`src/rtl/sdram_pkg.sv`:
```
// Shared SDRAM request types and address-field helpers.
// No logic, no latency.
package sdram_pkg;

    localparam int BANK_W = 2;
    localparam int ROW_W  = 14;
    localparam int COL_W  = 10;
    localparam int DATA_W = 16;
    localparam int ADDR_W = BANK_W + ROW_W + COL_W;

    typedef struct packed {
        logic              we;
        logic [BANK_W-1:0] bank;
        logic [ROW_W-1:0]  row;
        logic [COL_W-1:0]  col;
        logic [DATA_W-1:0] wdata;
    } sdram_cmd_t;

    // Flat addresses are packed {bank, row, col}, bank in the MSBs.
    function automatic logic [BANK_W-1:0] addr_bank(input logic [ADDR_W-1:0] addr);
        return addr[ADDR_W-1 -: BANK_W];
    endfunction

    function automatic logic [ROW_W-1:0] addr_row(input logic [ADDR_W-1:0] addr);
        return addr[COL_W +: ROW_W];
    endfunction

    function automatic logic [COL_W-1:0] addr_col(input logic [ADDR_W-1:0] addr);
        return addr[COL_W-1:0];
    endfunction

endpackage

```
`src/rtl/sdram_fifo.sv`:
```
// Generic synchronous FIFO; a push is visible at the head one cycle later.
// Refuses pushes while full (no same-cycle bypass); flush wins over push and pop.
module sdram_fifo #(
    parameter int DEPTH = 8,
    parameter int WIDTH = 8
) (
    input  logic                     clk,
    input  logic                     rst,
    input  logic                     push,
    input  logic [WIDTH-1:0]         push_data,
    input  logic                     pop,
    input  logic                     flush,
    output logic [WIDTH-1:0]         pop_data,
    output logic                     full,
    output logic                     empty,
    output logic [$clog2(DEPTH):0]   level
);

    localparam int AW = $clog2(DEPTH);
    localparam logic [AW:0] LVL_FULL = (AW+1)'(DEPTH);

    logic [WIDTH-1:0] mem [DEPTH];
    logic [AW-1:0]    wr_ptr;
    logic [AW-1:0]    rd_ptr;
    logic             do_push;
    logic             do_pop;

    assign full     = (level == LVL_FULL);
    assign empty    = (level == '0);
    assign do_push  = push && !full && !flush;
    assign do_pop   = pop && !empty && !flush;
    assign pop_data = mem[rd_ptr];

    always_ff @(posedge clk) begin
        if (do_push) begin
            mem[wr_ptr] <= push_data;
        end
    end

    // Pointers wrap naturally because DEPTH is a power of two.
    always_ff @(posedge clk or negedge rst) begin
        if (!rst) begin
            wr_ptr <= '0;
            rd_ptr <= '0;
            level  <= '0;
        end else if (flush) begin
            wr_ptr <= '0;
            rd_ptr <= '0;
            level  <= '0;
        end else begin
            if (do_push) begin
                wr_ptr <= wr_ptr + 1'b1;
            end
            if (do_pop) begin
                rd_ptr <= rd_ptr + 1'b1;
            end
            case ({do_push, do_pop})
                2'b10:   level <= level + 1'b1;
                2'b01:   level <= level - 1'b1;
                default: level <= level;
            endcase
        end
    end

endmodule

```
`src/rtl/sdram_cmd_queue.sv`:
```
// Request queue in front of the SDRAM controller: FIFO, read limit, open-row hint, read return.
// Push-to-cmd_valid 1 cycle, read data 1 cycle; req_ready drops when full, reads stall at MAX_RD.
module sdram_cmd_queue #(
    parameter int DEPTH  = 8,
    parameter int BANK_W = sdram_pkg::BANK_W,
    parameter int ROW_W  = sdram_pkg::ROW_W,
    parameter int COL_W  = sdram_pkg::COL_W,
    parameter int DATA_W = sdram_pkg::DATA_W,
    parameter int MAX_RD = 4
) (
    input  logic                          clk,
    input  logic                          rst,
    input  logic                          req_valid,
    output logic                          req_ready,
    input  logic                          req_we,
    input  logic [BANK_W+ROW_W+COL_W-1:0] req_addr,
    input  logic [DATA_W-1:0]             req_wdata,
    output logic                          cmd_valid,
    input  logic                          cmd_ready,
    output logic                          cmd_we,
    output logic [BANK_W-1:0]             cmd_bank,
    output logic [ROW_W-1:0]              cmd_row,
    output logic [COL_W-1:0]              cmd_col,
    output logic [DATA_W-1:0]             cmd_wdata,
    output logic                          cmd_row_hit,
    input  logic                          precharge_all,
    input  logic                          flush,
    input  logic                          ctl_rd_valid,
    input  logic [DATA_W-1:0]             ctl_rd_data,
    output logic                          usr_rd_valid,
    output logic [DATA_W-1:0]             usr_rd_data,
    output logic [$clog2(DEPTH):0]        level,
    output logic                          err
);

    import sdram_pkg::*;

    localparam int RD_W  = $clog2(MAX_RD + 1);
    localparam int NBANK = 1 << BANK_W;
    localparam logic [RD_W-1:0] RD_LIMIT = RD_W'(MAX_RD);

    sdram_cmd_t        push_cmd;
    sdram_cmd_t        head;
    logic              fifo_full;
    logic              fifo_empty;
    logic              push;
    logic              pop;
    logic              rd_pop;
    logic              head_blocked;
    logic [RD_W-1:0]   rd_cnt;
    logic [NBANK-1:0]  open_vld;
    logic [ROW_W-1:0]  open_row [NBANK];

    always_comb begin
        push_cmd       = '0;
        push_cmd.we    = req_we;
        push_cmd.bank  = addr_bank(req_addr);
        push_cmd.row   = addr_row(req_addr);
        push_cmd.col   = addr_col(req_addr);
        push_cmd.wdata = req_wdata;
    end

    assign req_ready    = !fifo_full;
    assign push         = req_valid && req_ready;
    // Only reads count against the outstanding limit; a write at the head always issues.
    assign head_blocked = !head.we && (rd_cnt == RD_LIMIT);
    assign cmd_valid    = !fifo_empty && !head_blocked;
    assign pop          = cmd_valid && cmd_ready;
    assign rd_pop       = pop && !head.we;

    sdram_fifo #(
        .DEPTH (DEPTH),
        .WIDTH ($bits(sdram_cmd_t))
    ) u_fifo (
        .clk       (clk),
        .rst       (rst),
        .push      (push),
        .push_data (push_cmd),
        .pop       (pop),
        .flush     (flush),
        .pop_data  (head),
        .full      (fifo_full),
        .empty     (fifo_empty),
        .level     (level)
    );

    assign cmd_we      = head.we;
    assign cmd_bank    = head.bank;
    assign cmd_row     = head.row;
    assign cmd_col     = head.col;
    assign cmd_wdata   = head.wdata;
    assign cmd_row_hit = cmd_valid && open_vld[head.bank] && (open_row[head.bank] == head.row);

    // Read data with nothing outstanding is a controller protocol error; the count saturates at 0.
    always_ff @(posedge clk or negedge rst) begin
        if (!rst) begin
            rd_cnt <= '0;
            err    <= 1'b0;
        end else begin
            if (ctl_rd_valid && (rd_cnt == '0)) begin
                err <= 1'b1;
            end
            if (rd_pop && !ctl_rd_valid) begin
                rd_cnt <= rd_cnt + 1'b1;
            end else if (!rd_pop && ctl_rd_valid && (rd_cnt != '0)) begin
                rd_cnt <= rd_cnt - 1'b1;
            end
        end
    end

    // A precharge coinciding with a pop still leaves the popped bank open.
    always_ff @(posedge clk or negedge rst) begin
        if (!rst) begin
            open_vld <= '0;
        end else begin
            if (precharge_all) begin
                open_vld <= '0;
            end
            if (pop) begin
                open_vld[head.bank] <= 1'b1;
            end
        end
    end

    always_ff @(posedge clk) begin
        if (pop) begin
            open_row[head.bank] <= head.row;
        end
    end

    always_ff @(posedge clk or negedge rst) begin
        if (!rst) begin
            usr_rd_valid <= 1'b0;
            usr_rd_data  <= '0;
        end else begin
            usr_rd_valid <= ctl_rd_valid;
            usr_rd_data  <= ctl_rd_data;
        end
    end

endmodule

```
`config.mk`:
```
export PLATFORM = ihp-sg13g2
export DESIGN_NAME = sdram_cmd_queue
export DESIGN_NICKNAME = d
export VERILOG_FILES = /design/src/rtl/sdram_pkg.sv /design/src/rtl/sdram_fifo.sv /design/src/rtl/sdram_cmd_queue.sv
export SDC_FILE = /design/constraint.sdc
export NUM_CORES = 1
export LEC_CHECK = 0
export BUFFER_PORTS_ARGS = -buffer_cell sg13g2_buf_2
export CAP_MARGIN = 10
export CORE_MARGIN = 18
export CORE_UTILIZATION = 35
export DETAILED_ROUTE_END_ITERATION = 8
export SYNTH_ARGS = -nofsm -noshare
export SYNTH_HDL_FRONTEND = slang
export SYNTH_HIERARCHICAL = 1
export SYNTH_SLANG_ARGS = --single-unit
```
`constraint.sdc`:
```
create_clock -name clk -period 3.15 [get_ports clk]
set_input_delay 0.63 -clock clk [delete_from_list [all_inputs] [get_ports clk]]
set_output_delay 0.63 -clock clk [all_outputs]
set_load 0.01 [all_outputs]
```
* Yosys cells after proc, flatten, opt, wreduce, memory -nomap -nowiden
Memory sizes are Yosys's and may differ from the RTL's.
Cells that the tools add are included.
Widths: inputs -> output; s select.
** Cells by class
- Magnitude comparators :: 2
- Add/subtract/negate cells :: 6
- Multiplexer cells :: 18
- Bitwise operators :: 1
- Reductions and logical operators :: 30
- Equal/unequal tests :: 5
** Operator list (count)
- $mux 3 :: 6
- $logic_and 1x1->1 :: 16
- $eq 14x14->1 :: 1
- $mux 4 :: 3
- $add 3x1->3 const B :: 3
- $pmux 4 s2 :: 1
- $logic_not 1->1 :: 7
- $mux 1 :: 6
- $reduce_bool 2->1 :: 3
- $reduce_bool 3->1 :: 2
- $add 4x1->4 const B :: 1
- $eq 4x4->1 const B :: 1
- $logic_not 4->1 :: 1
- $or 4x4->4 :: 1
- $sub 4x1->4 const B :: 1
- $eq 3x3->1 const B :: 1
- $logic_not 3->1 :: 1
- $lt 2x3->1 const B :: 1
- $sub 3x1->3 const B :: 1
- $bmux 1 s2 :: 1
- $demux 1 s2 :: 1
- $eq 2x1->1 const B :: 1
- $eq 2x2->1 const B :: 1
- $ge 2x1->1 const B :: 1
** Word-level totals
- Logic and storage cells :: 72
- Output and inout port bits :: 68
- Input port bits :: 66
- Bits in registers :: 35
- Bits in writable memories :: 400
- Memories :: 2
** Memory list
- u_fifo.mem :: words 8, width 43, rd ports 1, clocked after memory_dff 0, write ports 1, RTL line sdram_fifo.sv:22 : logic [WIDTH-1:0] mem [DEPTH];
- open_row :: words 4, width 14, rd ports 1, clocked after memory_dff 0, write ports 1, RTL line sdram_cmd_queue.sv:52 : logic [ROW_W-1:0] open_row [NBANK];

* Logic depth before layout (Yosys ltp)
Gate-level depths: netlist of run 1.
An unclocked memory read counts as a cell.
- Depth after elaboration :: 12
- Depth in mapped cells :: 13
- Mapped depth without buffers :: 10

* Cells and area by module
The synthesis of run 1 kept the hierarchy.
** By module, submodules not included
- sdram_fifo :: sequential area each 17342.0 um^2, area an instance 30095.5 um^2, times used 1, cells each 1016
- sdram_cmd_queue :: sequential area each 3968.1 um^2, area an instance 6729.6 um^2, times used 1, cells each 255

* Least setup slack after synthesis of run 1
No wires, ideal clock.
- Kind :: register to output
- From :: register u_fifo.rd_ptr[0]
- To :: output port cmd_row_hit
- Arrival time :: 1.933 ns
- Cell stages (with the launch flop) :: 13
- Required time :: 2.520 ns
- Path slack :: 0.587 ns
- Path buffers :: 5
- Path through :: dfrbpq_1 buf_2 buf_4 buf_2 mux4_1 mux2_1 buf_16 buf_16 mux4_1 xnor2_1 nand4_1 a221oi_1 and4_1
** On the way
- Elaborated cells between the ends (all ways) :: 11
- Classes of those cells :: eq/ne (1); mux (2); reduce/logical (6); memory (2)
** RTL lines
- start: declaration :: RTL line sdram_fifo.sv:24 : logic [AW-1:0] rd_ptr;
- start signal: assignment :: RTL line sdram_fifo.sv:55 : rd_ptr <= rd_ptr + 1'b1;
- $mem_v2 8x43 *
- via cmd_bank[0] :: RTL line sdram_cmd_queue.sv:21 : output logic [BANK_W-1:0] cmd_bank,
- parallel branches: the longest is 3 deep, another holds $mem_v2 4x14
- $logic_and 1x1->1 * :: RTL line sdram_cmd_queue.sv:92 : assign cmd_row_hit = cmd_valid && open_vld[head.bank] && (open_row[head.bank] == head.row);
- end: declaration :: RTL line sdram_cmd_queue.sv:25 : output logic cmd_row_hit,
Mark *: on every way through the listed nets, which the timed path passes. The select of a mux whose other input is x is not followed.

* Worst setup path after layout of run 1
- From :: register u_fifo.rd_ptr[1]
- To :: output port cmd_row_hit
** On the way
- Longest elaborated chain between the ends :: 7
- Elaborated cells between the ends (all ways) :: 11
- Classes of those cells :: eq/ne (1); mux (2); reduce/logical (6); memory (2)
** RTL lines (RTL line)
- $mem_v2 8x43 *
- parallel branches: the longest is 5 deep, another holds $mem_v2 4x14
- $logic_and 1x1->1 * :: sdram_cmd_queue.sv:92
Mark *: on every way between the ends. The select of a mux whose other input is x is not followed.

==> results.md, run 1 <==
- Fmax: between 300 and 400 MHz
- Worst setup margin: 239.9 ps
- Ranking of synthesized cells by area: dfrbpq_1 (58%), mux2_1 (22%), mux4_1 (10%)
- Io pins: between 100 and 150
- Post-synthesis area per instance: 28.97 um^2
- Startpoint Class: register
- WL final: 64.08 mm
- Antenna cells: 0
- Vias post-DR: 11010
- Synth cell types: 37
- Tmin final: about 2900 ps
- Post-Route Setup TNS: 0 ps
- Mapped Cells: 1271
- Pin count of the biggest net entering global routing: 9
- Initial Utilization: 35.37%
- Most frequent cells after synthesis: mux2_1 (453), dfrbpq_1 (435), mux4_1 (97)
- Die Y: between 300 and 400 um
- Unrepaired setup endpoints after global routing: no
- Max-fanout violation count: 0
- Routed Antenna Nets: 0
- Worst-skew pair later-pin latency: approximately 300 ps
- Data required time at the worst endpoint: 2520 ps
- Clk_skew: 13.87 ps
- Tapcell count: 0
- Metal2 wire length: 32.24 mm
- Mapped Area: 0.03683 mm^2
- Max_cap viols: 0
- Core Area: 0.1041 mm^2
- Hold buffers post-CTS: 0
- Share of cells above drive strength 1: 12.66%
- Sequential area share after synthesis: between 50% and 60%
- Clk pin slew, worst setup/hold paths: approximately 30 ps
- Antenna violations before repair: 0
- Crit path kind: register to output pin
- Cell row count: 85
- Final Hold Viols: 0
- Number of global-route vias before repair: 12420
- Worst path max stage delay: 320 ps
- Setup slack, reg-to-reg: 590 ps
- 1st-pass router iterations: 4
- Origin of the worst setup path: u_fifo/rd_ptr[1]
- Crit path to: cmd_row_hit
- Iteration-0 DRC Markers: 355
- R2R depth: 11
- Global-route wire length before repair: slightly below 100 mm
- Total power draw: 15.88 mW
- Worst r2r src: u_fifo/rd_ptr[2]
- Critical path endpoint category: output pin
- Share of the synthesized area in the top cell type: approximately 58%
- Main synth FF type: dfrbpq_1
- H-tree depth: 3
- CP Cell Sequence: buf_1 -> mux4_1 -> mux2_1 -> buf_1 -> mux4_1 -> xnor2_1 -> nand4_1 -> a221oi_1 -> and4_1 -> buf_2
- Number of synthesized register bits: ~440
- P_leak: roughly 4100 nW
- Worst VDD drop: 7.230 mV
- Most common cell in the netlist: mux2_1
- Headroom to the max-slew limit: 78.56%
- Max Slew Vio Count: 0
- Yosys warnings: 4
- IO buf count: 133
- Power Density: 370.8 mW/mm^2
- Clk root buf: buf_16
- Setup violation total in the final timing report: 0
- Crit path max fanout: 8
- CP arrival: between 2000 and 2500 ps
- Residual DRC count: 0
- Area Growth Syn to Fin: 16.28%
- RePlAce Congestion: approximately 0.5
- GRT Overall Usage: 6.419%
- Post-DP HPWL: about 47 mm
- Clock buffer count from CTS: 64
- Worst hold-check path type: register to register
- CTS Sinks: 435
- Final Core Density: between 40 and 50%
- Fillers: 5957
- Metal4 routed WL: approximately 390 um
- CTS max path bufs: 3
- Setup Slack @ Placement: 361.6 ps
- Status: complete, no violations
- Via/cell ratio: 5.933
- TritonCTS clock tree: done
- Setup Fix Bufs, Post-CTS: 0
- Die area: around 0.13 mm^2
- Critical R2R Capture: u_fifo/level[1]
- Fin nets: 1922
- Slew @ Worst Pin: 537.5 ps
- Die W: 360.4 um
- Metal3 wire len: 31.40 mm
- Period utilization: 92.39%
- Drt wl/cell: 34.52 um
- Gr ovfl total: 0
- Slowest-stage cell, CP: mux2_1
- Post-synth top area cell: dfrbpq_1
## flip-flops by register name (all words and copies together), names as in the netlist, 3 cells and up
signal / flops
u_fifo/mem: 344
open_row: 56
usr_rd_data: 16
open_vld: 4
u_fifo/level: 4
rd_cnt: 3
u_fifo/rd_ptr: 3
u_fifo/wr_ptr: 3
## layer usage
| layer | vias to the layer above | global-route usage, % | share of wire (%) |
|---|---|---|---|
| Metal5 | - | 0 | 0.081 |
| Metal4 | 8 | 0.01616 | 0.61 |
| Metal3 | 92 | 11.54 | 49 |
| Metal2 | 5064 | 14.34 | 50 |
| Metal1 | 5848 | - | - |
## power breakdown
group,internal [mW],total [mW],switching [mW]
Sequential,8.92,9.31,0.388
Combinational,1.15,1.89,0.738
Clock,3.04,4.68,1.63
Total,13.1,15.9,2.75
## stage by stage
stage	std cells	hold slack, ps	cell area, um^2
finish	1856	295.7	42820
global route	1856	315.9	42820
CTS	1856	295.2	42810
detailed placement	1790	288.1	39800
global placement	1790	280.1	39800
floorplan	1669	269.2	39710
## how the worst min path moves through the flow
stage	endpoint	from	slack [ps]	cells past startpoint
2_1_floorplan	open_vld[1]	open_vld[1]	270	2
3_3_place_gp	open_vld[3]	open_vld[3]	280	2
3_5_place_dp	open_vld[3]	open_vld[3]	290	2
4_1_cts	open_vld[3]	open_vld[3]	300	2
5_1_grt	open_vld[3]	open_vld[3]	320	2
6_report	open_vld[3]	open_vld[3]	300	2
## cells by family after synthesis
logic type                Yosys count  synth area share, %
and+or+nand+nor                    84                2.163
DFF                               435                57.87
muxes                             554                32.57
xor gates and xnor gates           18               0.7095
buffers and inverters             150                5.858
AOI/OAI and AO/OA                  28               0.7882
other                               2              0.03942
## cells in the final DEF, fill, tap and decap left out, types with 2 or more instances in the layout
master,Yosys,final
a21o_1,2,2
a21oi_1,8,8
nor2b_1,4,4
nor4_2,2,2
nand2b_1,6,6
nor2_1,16,16
inv_1,18,18
nor4_1,7,7
o21ai_1,12,12
mux2_1,453,453
or2_1,4,4
nand4_1,5,5
and2_1,4,4
dfrbpq_1,435,434
mux2_2,4,4
nand3_1,5,5
buf_1,63,95
nand2_1,18,18
mux4_1,97,97
xor2_1,11,11
a221oi_1,4,4
xnor2_1,7,7
buf_16,11,66
tiehi,2,400
nor3_1,3,3
and4_1,6,6
buf_4,10,6
buf_2,10,149
## worst max-delay path: cells and delay by family (launching register included)
family                    cells  cell delay [ps]
AOI/OAI and AO/OA             1              140
xor gates and xnor gates      1              130
and+or+nand+nor               2              330
DFF                           1              280
buffers and inverters         3              490
muxes                         3              600
## final cells by class
class	count	area, um^2	area share, %
sequential	435	21310	49.77
multi-input combinational	684	13340	31.16
clock buffer	66	2994	6.992
tie	400	2903	6.780
timing repair buffer	251	2152	5.025
inverter	20	116.1	0.2712
## timing repair
item | 4_1_cts | 5_1_grt
pin swaps | 0 | 0
endpoints found under the setup margin | 2 | 1
resized for setup | 2 | 4
hold endpoints to repair | 0 | 0
Power figures use the tool's default switching activity.
==> run 2, diff against run 1 <==
- CORE_UTILIZATION: 35 -> 60
- PLACE_DENSITY: unset -> 0.82
==> results.md, run 2 (synthesis gave the netlist of run 1 again) <==
- Pin count of the biggest net entering global routing: 9 (unchanged)
- Max-fanout violation count: 0 (unchanged)
- Iteration-0 DRC Markers: 453 (+28%)
- Gr ovfl total: 0 (unchanged)
- Setup Fix Bufs, Post-CTS: 0 (unchanged)
- Io pins: 134 (unchanged)
- Residual DRC count: 0 (unchanged)
- Critical path endpoint category: output pin
- Most common cell after layout, fill and taps aside: mux2_1
- Fillers: 2458 (-59%)
- 1st-pass router iterations: 4 (unchanged)
- Placed Area: 0.03976 mm^2 (-0.10%)
- IO buf count: 133 (unchanged)
- Die W: 283.7 um (-21%)
- Core Area: 0.06074 mm^2 (-42%)
- H-tree depth: 3 (unchanged)
- TritonCTS clock tree: done
- Final Cell Area: 0.04258 mm^2 (-0.55%)
- Area Growth Syn to Fin: 15.63%
- CTS Sinks: 435 (unchanged)
- WL final: 58.90 mm (-8.1%)
- Initial Utilization: 60.63% (+25 points)
- Data required time at the worst endpoint: 2520 ps (about the same)
- GRT Overall Usage: 9.535% (+3.1 points)
- Startpoint Class: register
- Share of cells above drive strength 1: 12.78% (+0.12 points)
- Period utilization: 95.64% (+3.3 points)
- Total power draw: 15.54 mW (-2.1%)
- Antenna cells: 0 (unchanged)
- CTS max path bufs: 3 (unchanged)
- Fmax: 331.9 MHz (-3.4%)
- Max_cap viols: 0 (unchanged)
- Tapcell count: 0 (unchanged)
- Clk_skew: 7.871 ps (-6.000 ps)
- Crit path max fanout: 8 (unchanged)
- Post-DP HPWL: 44.19 mm (-6.6%)
- Biggest regs: u_fifo/mem: 344 flops, open_row: 56 flops, usr_rd_data: 16 flops
- Fin nets: 1920 (-0.10%)
- Cell row count: 65 (-24%)
- Setup violation total in the final timing report: 0 (unchanged)
- Via/cell ratio: 5.965 (+0.54%)
- Hold buffers post-CTS: 0 (unchanged)
- Post-Route Setup TNS: 0 ps (unchanged)
- Clock buffer count from CTS: 64 (unchanged)
- Antenna violations before repair: 0 (unchanged)
- Crit path kind: register to output pin
- Routed Antenna Nets: 0 (unchanged)
- Worst VDD drop: 7.675 mV (+6.2%)
- Final Core Density: 70.11% (+29 points)
- Drt wl/cell: 31.77 um (-8.0%)
- P_leak: 1454 nW (-65%)
- Hold WS: 293.8 ps (-1.884 ps)
- Power Density: 364.9 mW/mm^2 (-1.6%)
- Die area: 0.08051 mm^2 (-38%)
- Worst-skew pair later-pin latency: 330 ps (+30 ps)
- Max Slew Vio Count: 0 (unchanged)
- Biggest register: u_fifo/mem
- Number of flip-flops in the largest register: 344 (unchanged)
- Clk root buf: buf_8
- Vias post-DR: 11060 (+0.44%)
- Number of global-route vias before repair: 12500 (+0.63%)
- Status: complete, no violations
- Slew @ Worst Pin: 613.0 ps (+75.51 ps)
- Most frequent cells in the layout: mux2_1 (452), dfrbpq_1 (435), tiehi (400)
- Clk pin slew, worst setup/hold paths: 30 ps (about the same)
- Headroom to the max-slew limit: 75.55% (-3.0 points)
- Die Y: 283.7 um (-21%)
- CP arrival: 2380 ps (+100 ps)
- Worst hold-check path type: register to register
- Unrepaired setup endpoints after global routing: no
- CTS resizes: 4 (+2)
- Tmin final: 3013 ps (+102.5 ps)
- Global-route wire length before repair: 91.38 mm (-5.7%)
- RePlAce Congestion: 0.4875 (-2.5%)
- Final Hold Viols: 0 (unchanged)
==> run 2: layer usage <==
metal | wire (um) | track usage (%)
Metal4 | 639 | 0.08039
Metal5 | 0 | 0
Metal3 | 24810 | 14.79
Metal2 | 33450 | 24.28
==> run 2: report_power, final <==
group          internal [mW]  switching, mW  total, mW
clock                   2.82           1.53       4.35
combinational           1.15          0.719       1.87
sequential              8.92          0.398       9.32
==> run 2: path summary, 6_finish.rpt <==
check	start	cells past startpoint	slack (ps)	to
setup / recovery	u_fifo/rd_ptr[1]	10	140	cmd_row_hit
min in group asynchronous	rst	1	540	usr_rd_data[14]
hold reg to reg	open_vld[3]	2	290	open_vld[3]
max in group asynchronous	rst	3	2050	u_fifo/level[1]
setup reg to reg	u_fifo/rd_ptr[0]	12	710	u_fifo/level[1]
hold / removal	open_vld[3]	2	290	open_vld[3]
==> run 2: through the flow <==
step                setup slack [ps]  instances
floorplan                      586.5       1669
CTS                            71.14       1854
finish                         137.4       1854
global route                  0.5538       1854
global placement               382.2       1788
detailed placement             330.9       1788
==> run 2: layout make-up <==
class                      count  area, um^2  share of cell area, %
tie                          400        2903                  6.817
clock buffer                  66        2798                  6.570
multi-input combinational    684       13340                  31.34
inverter                      20       116.1                 0.2727
sequential                   435       21310                  50.04
timing repair buffer         249        2110                  4.955
==> run 2: critical path: stages, from the launching register on <==
cell and delay (ps):
dfrbpq_1 270, buf_1 190, buf_1 260, buf_1 240
mux4_1 180, mux2_1 210, xnor2_1 120, nand4_1 150
a221oi_1 140, and4_1 200, buf_2 90
==> run 3, diff against run 2 <==
- REMOVE_ABC_BUFFERS: unset -> 1
==> results.md, run 3 (synthesis gave the netlist of run 1 again) <==
- Tmin final: 2967 ps (-45.32 ps)
- Critical path endpoint category: output pin
- Status: complete, no violations
- CP arrival: 2340 ps (-40 ps)
- Global-route wire length before repair: 90.70 mm (-0.74%)
- CTS Sinks: 435 (unchanged)
- Biggest regs: u_fifo/mem: 344 flops, open_row: 56 flops, usr_rd_data: 16 flops
- Cell row count: 65 (unchanged)
- Startpoint Class: register
- Worst path max stage delay: 340 ps (+70 ps)
- TritonCTS clock tree: done
- IO buf count: 133 (unchanged)
- Max-fanout violation count: 0 (unchanged)
- Area Growth Syn to Fin: 15.52%
- Total power draw: 15.54 mW (about the same)
- Worst hold-check path type: register to register
- CTS max path bufs: 3 (unchanged)
- CTS resizes: 0 (-4)
- Setup Fix Bufs, Post-CTS: 0 (unchanged)
- GRT Overall Usage: 9.548% (+0.013 points)
- Final Hold Viols: 0 (unchanged)
- Fin nets: 1915 (-0.26%)
- Clk pin slew, worst setup/hold paths: 30 ps (about the same)
- Biggest register: u_fifo/mem
- Post-DP HPWL: 43.96 mm (-0.51%)
- Fmax: 337.0 MHz (+1.5%)
- H-tree depth: 3 (unchanged)
- Vias post-DR: 11060 (+0.018%)
- Via/cell ratio: 5.983 (+0.29%)
- Slowest-stage cell, CP: dfrbpq_1
- Placed Area: 0.03973 mm^2 (about the same)
- Worst VDD drop: 4.271 mV (-44%)
- Share of cells above drive strength 1: 12.44% (-0.34 points)
- Global Route Metal4 Usage: 0.1126% (+0.032 points)
- Placed Cells: 1783 (-0.28%)
- Pin count of the biggest net entering global routing: 9 (unchanged)
- Data required time at the worst endpoint: 2520 ps (about the same)
- Family with the most delay on the worst path: buffers and inverters
- Number of global-route vias before repair: 12230 (-2.2%)
- Crit path kind: register to output pin
- Most common cell after layout, fill and taps aside: mux2_1
- Power Density: 365.3 mW/mm^2 (+0.11%)
- Slew @ Worst Pin: 464.4 ps (-148.6 ps)
- Crit path max fanout: 8 (unchanged)
- Drt wl/cell: 32.01 um (+0.75%)
- Core Area: 0.06074 mm^2 (unchanged)
- Gr ovfl total: 0 (unchanged)
- Crit-path most repeated cell: buf_2
- Post-Route Setup TNS: 0 ps (unchanged)
- Residual DRC count: 0 (unchanged)
- RePlAce Congestion: 0.4816 (-1.2%)
- Max Slew Vio Count: 0 (unchanged)
- Hold WS: 293.9 ps (+0.06200 ps)
- Hold buffers post-CTS: 0 (unchanged)
- P_leak: 1459 nW (+0.34%)
- Tapcell count: 0 (unchanged)
- Final Cell Area: 0.04254 mm^2 (-0.10%)
- Headroom to the max-slew limit: 81.48% (+5.9 points)
- Antenna violations before repair: 0 (unchanged)
- Worst-skew pair later-pin latency: 340 ps (about the same)
- Antenna cells: 0 (unchanged)
- Max_cap viols: 0 (unchanged)
- Most frequent cells in the layout: mux2_1 (453), dfrbpq_1 (435), tiehi (400)
- Initial Utilization: 60.63% (unchanged)
- 1st-pass router iterations: 4 (unchanged)
- Clk_skew: 10.86 ps (+2.985 ps)
- Die area: 0.08051 mm^2 (unchanged)
- Crit path buf inv count: 3 (-1)
- CP Cell Sequence: buf_2 -> buf_1 -> mux4_1 -> mux2_1 -> or2_1 -> a221oi_1 -> and4_1 -> buf_2
- Clk root buf: buf_8
- Iteration-0 DRC Markers: 410 (-9.5%)
- Post-route insts no fill: 1849 (-0.27%)
- Period utilization: 94.20% (-1.4 points)
- Unrepaired setup endpoints after global routing: no
- Routed Antenna Nets: 0 (unchanged)
- Io pins: 134 (unchanged)
- GRT Metal3 Usage: 15.16% (+0.37 points)
- Die W: 283.7 um (unchanged)
- Clock buffer count from CTS: 64 (unchanged)
- GRT busiest layer: Metal2
- Setup violation total in the final timing report: 0 (unchanged)
- WL final: 59.18 mm (+0.48%)
- Die Y: 283.7 um (unchanged)
- Number of flip-flops in the largest register: 344 (unchanged)
- GR Layer Usage Metal2: 23.83% (-0.44 points)
-- run 3: report_power, final --
group          switching, mW  internal (mW)
registers              0.404           8.92
clock network           1.52           2.82
logic                  0.727           1.14
total                   2.66           12.9
-- run 3: tightest hold or removal path, delay by kind of cell (launching register included) --
kind                   cells  cell delay [ps]
DFF                        1              180
AOI/OAI and AO/OA          1               50
buffers and inverters      1               40
-- run 3: stage by stage --
stage / setup slack, ps / util [%]
6_report: 182.7 / 70.04
4_1_cts: 12.81 / 70.01
3_3_place_gp: 410.4 / 65.41
2_1_floorplan: -1936 / -
5_1_grt: 23.04 / 70.04
3_5_place_dp: 402.6 / 65.41
-- run 3: final timing paths --
path | from | endpoint | slack, ps | cells past startpoint
min in group asynchronous | rst | usr_rd_data[5] | 480 | 1
max reg2reg | u_fifo/rd_ptr[1] | u_fifo/level[1] | 620 | 13
max in group asynchronous | rst | u_fifo/rd_ptr[1] | 1940 | 4
min reg2reg | open_vld[3] | open_vld[3] | 290 | 2
min | open_vld[3] | open_vld[3] | 290 | 2
max | u_fifo/rd_ptr[0] | cmd_row_hit | 180 | 8
-- run 3: layout make-up --
class                   instances  area, um^2
inverters                      20       116.1
repair buffers                244        2068
clock buffers                  66        2798
tie cells                     400        2903
flip-flops and latches        435       21310
multi-input cells             684       13340
fillers                      2440       18200
-- run 3: per-layer routing --
layer	vias to the layer above	wire [um]
Metal1	5855	-
Metal2	5069	32370
Metal3	138	25990
Metal4	0	822
Metal5	-	0
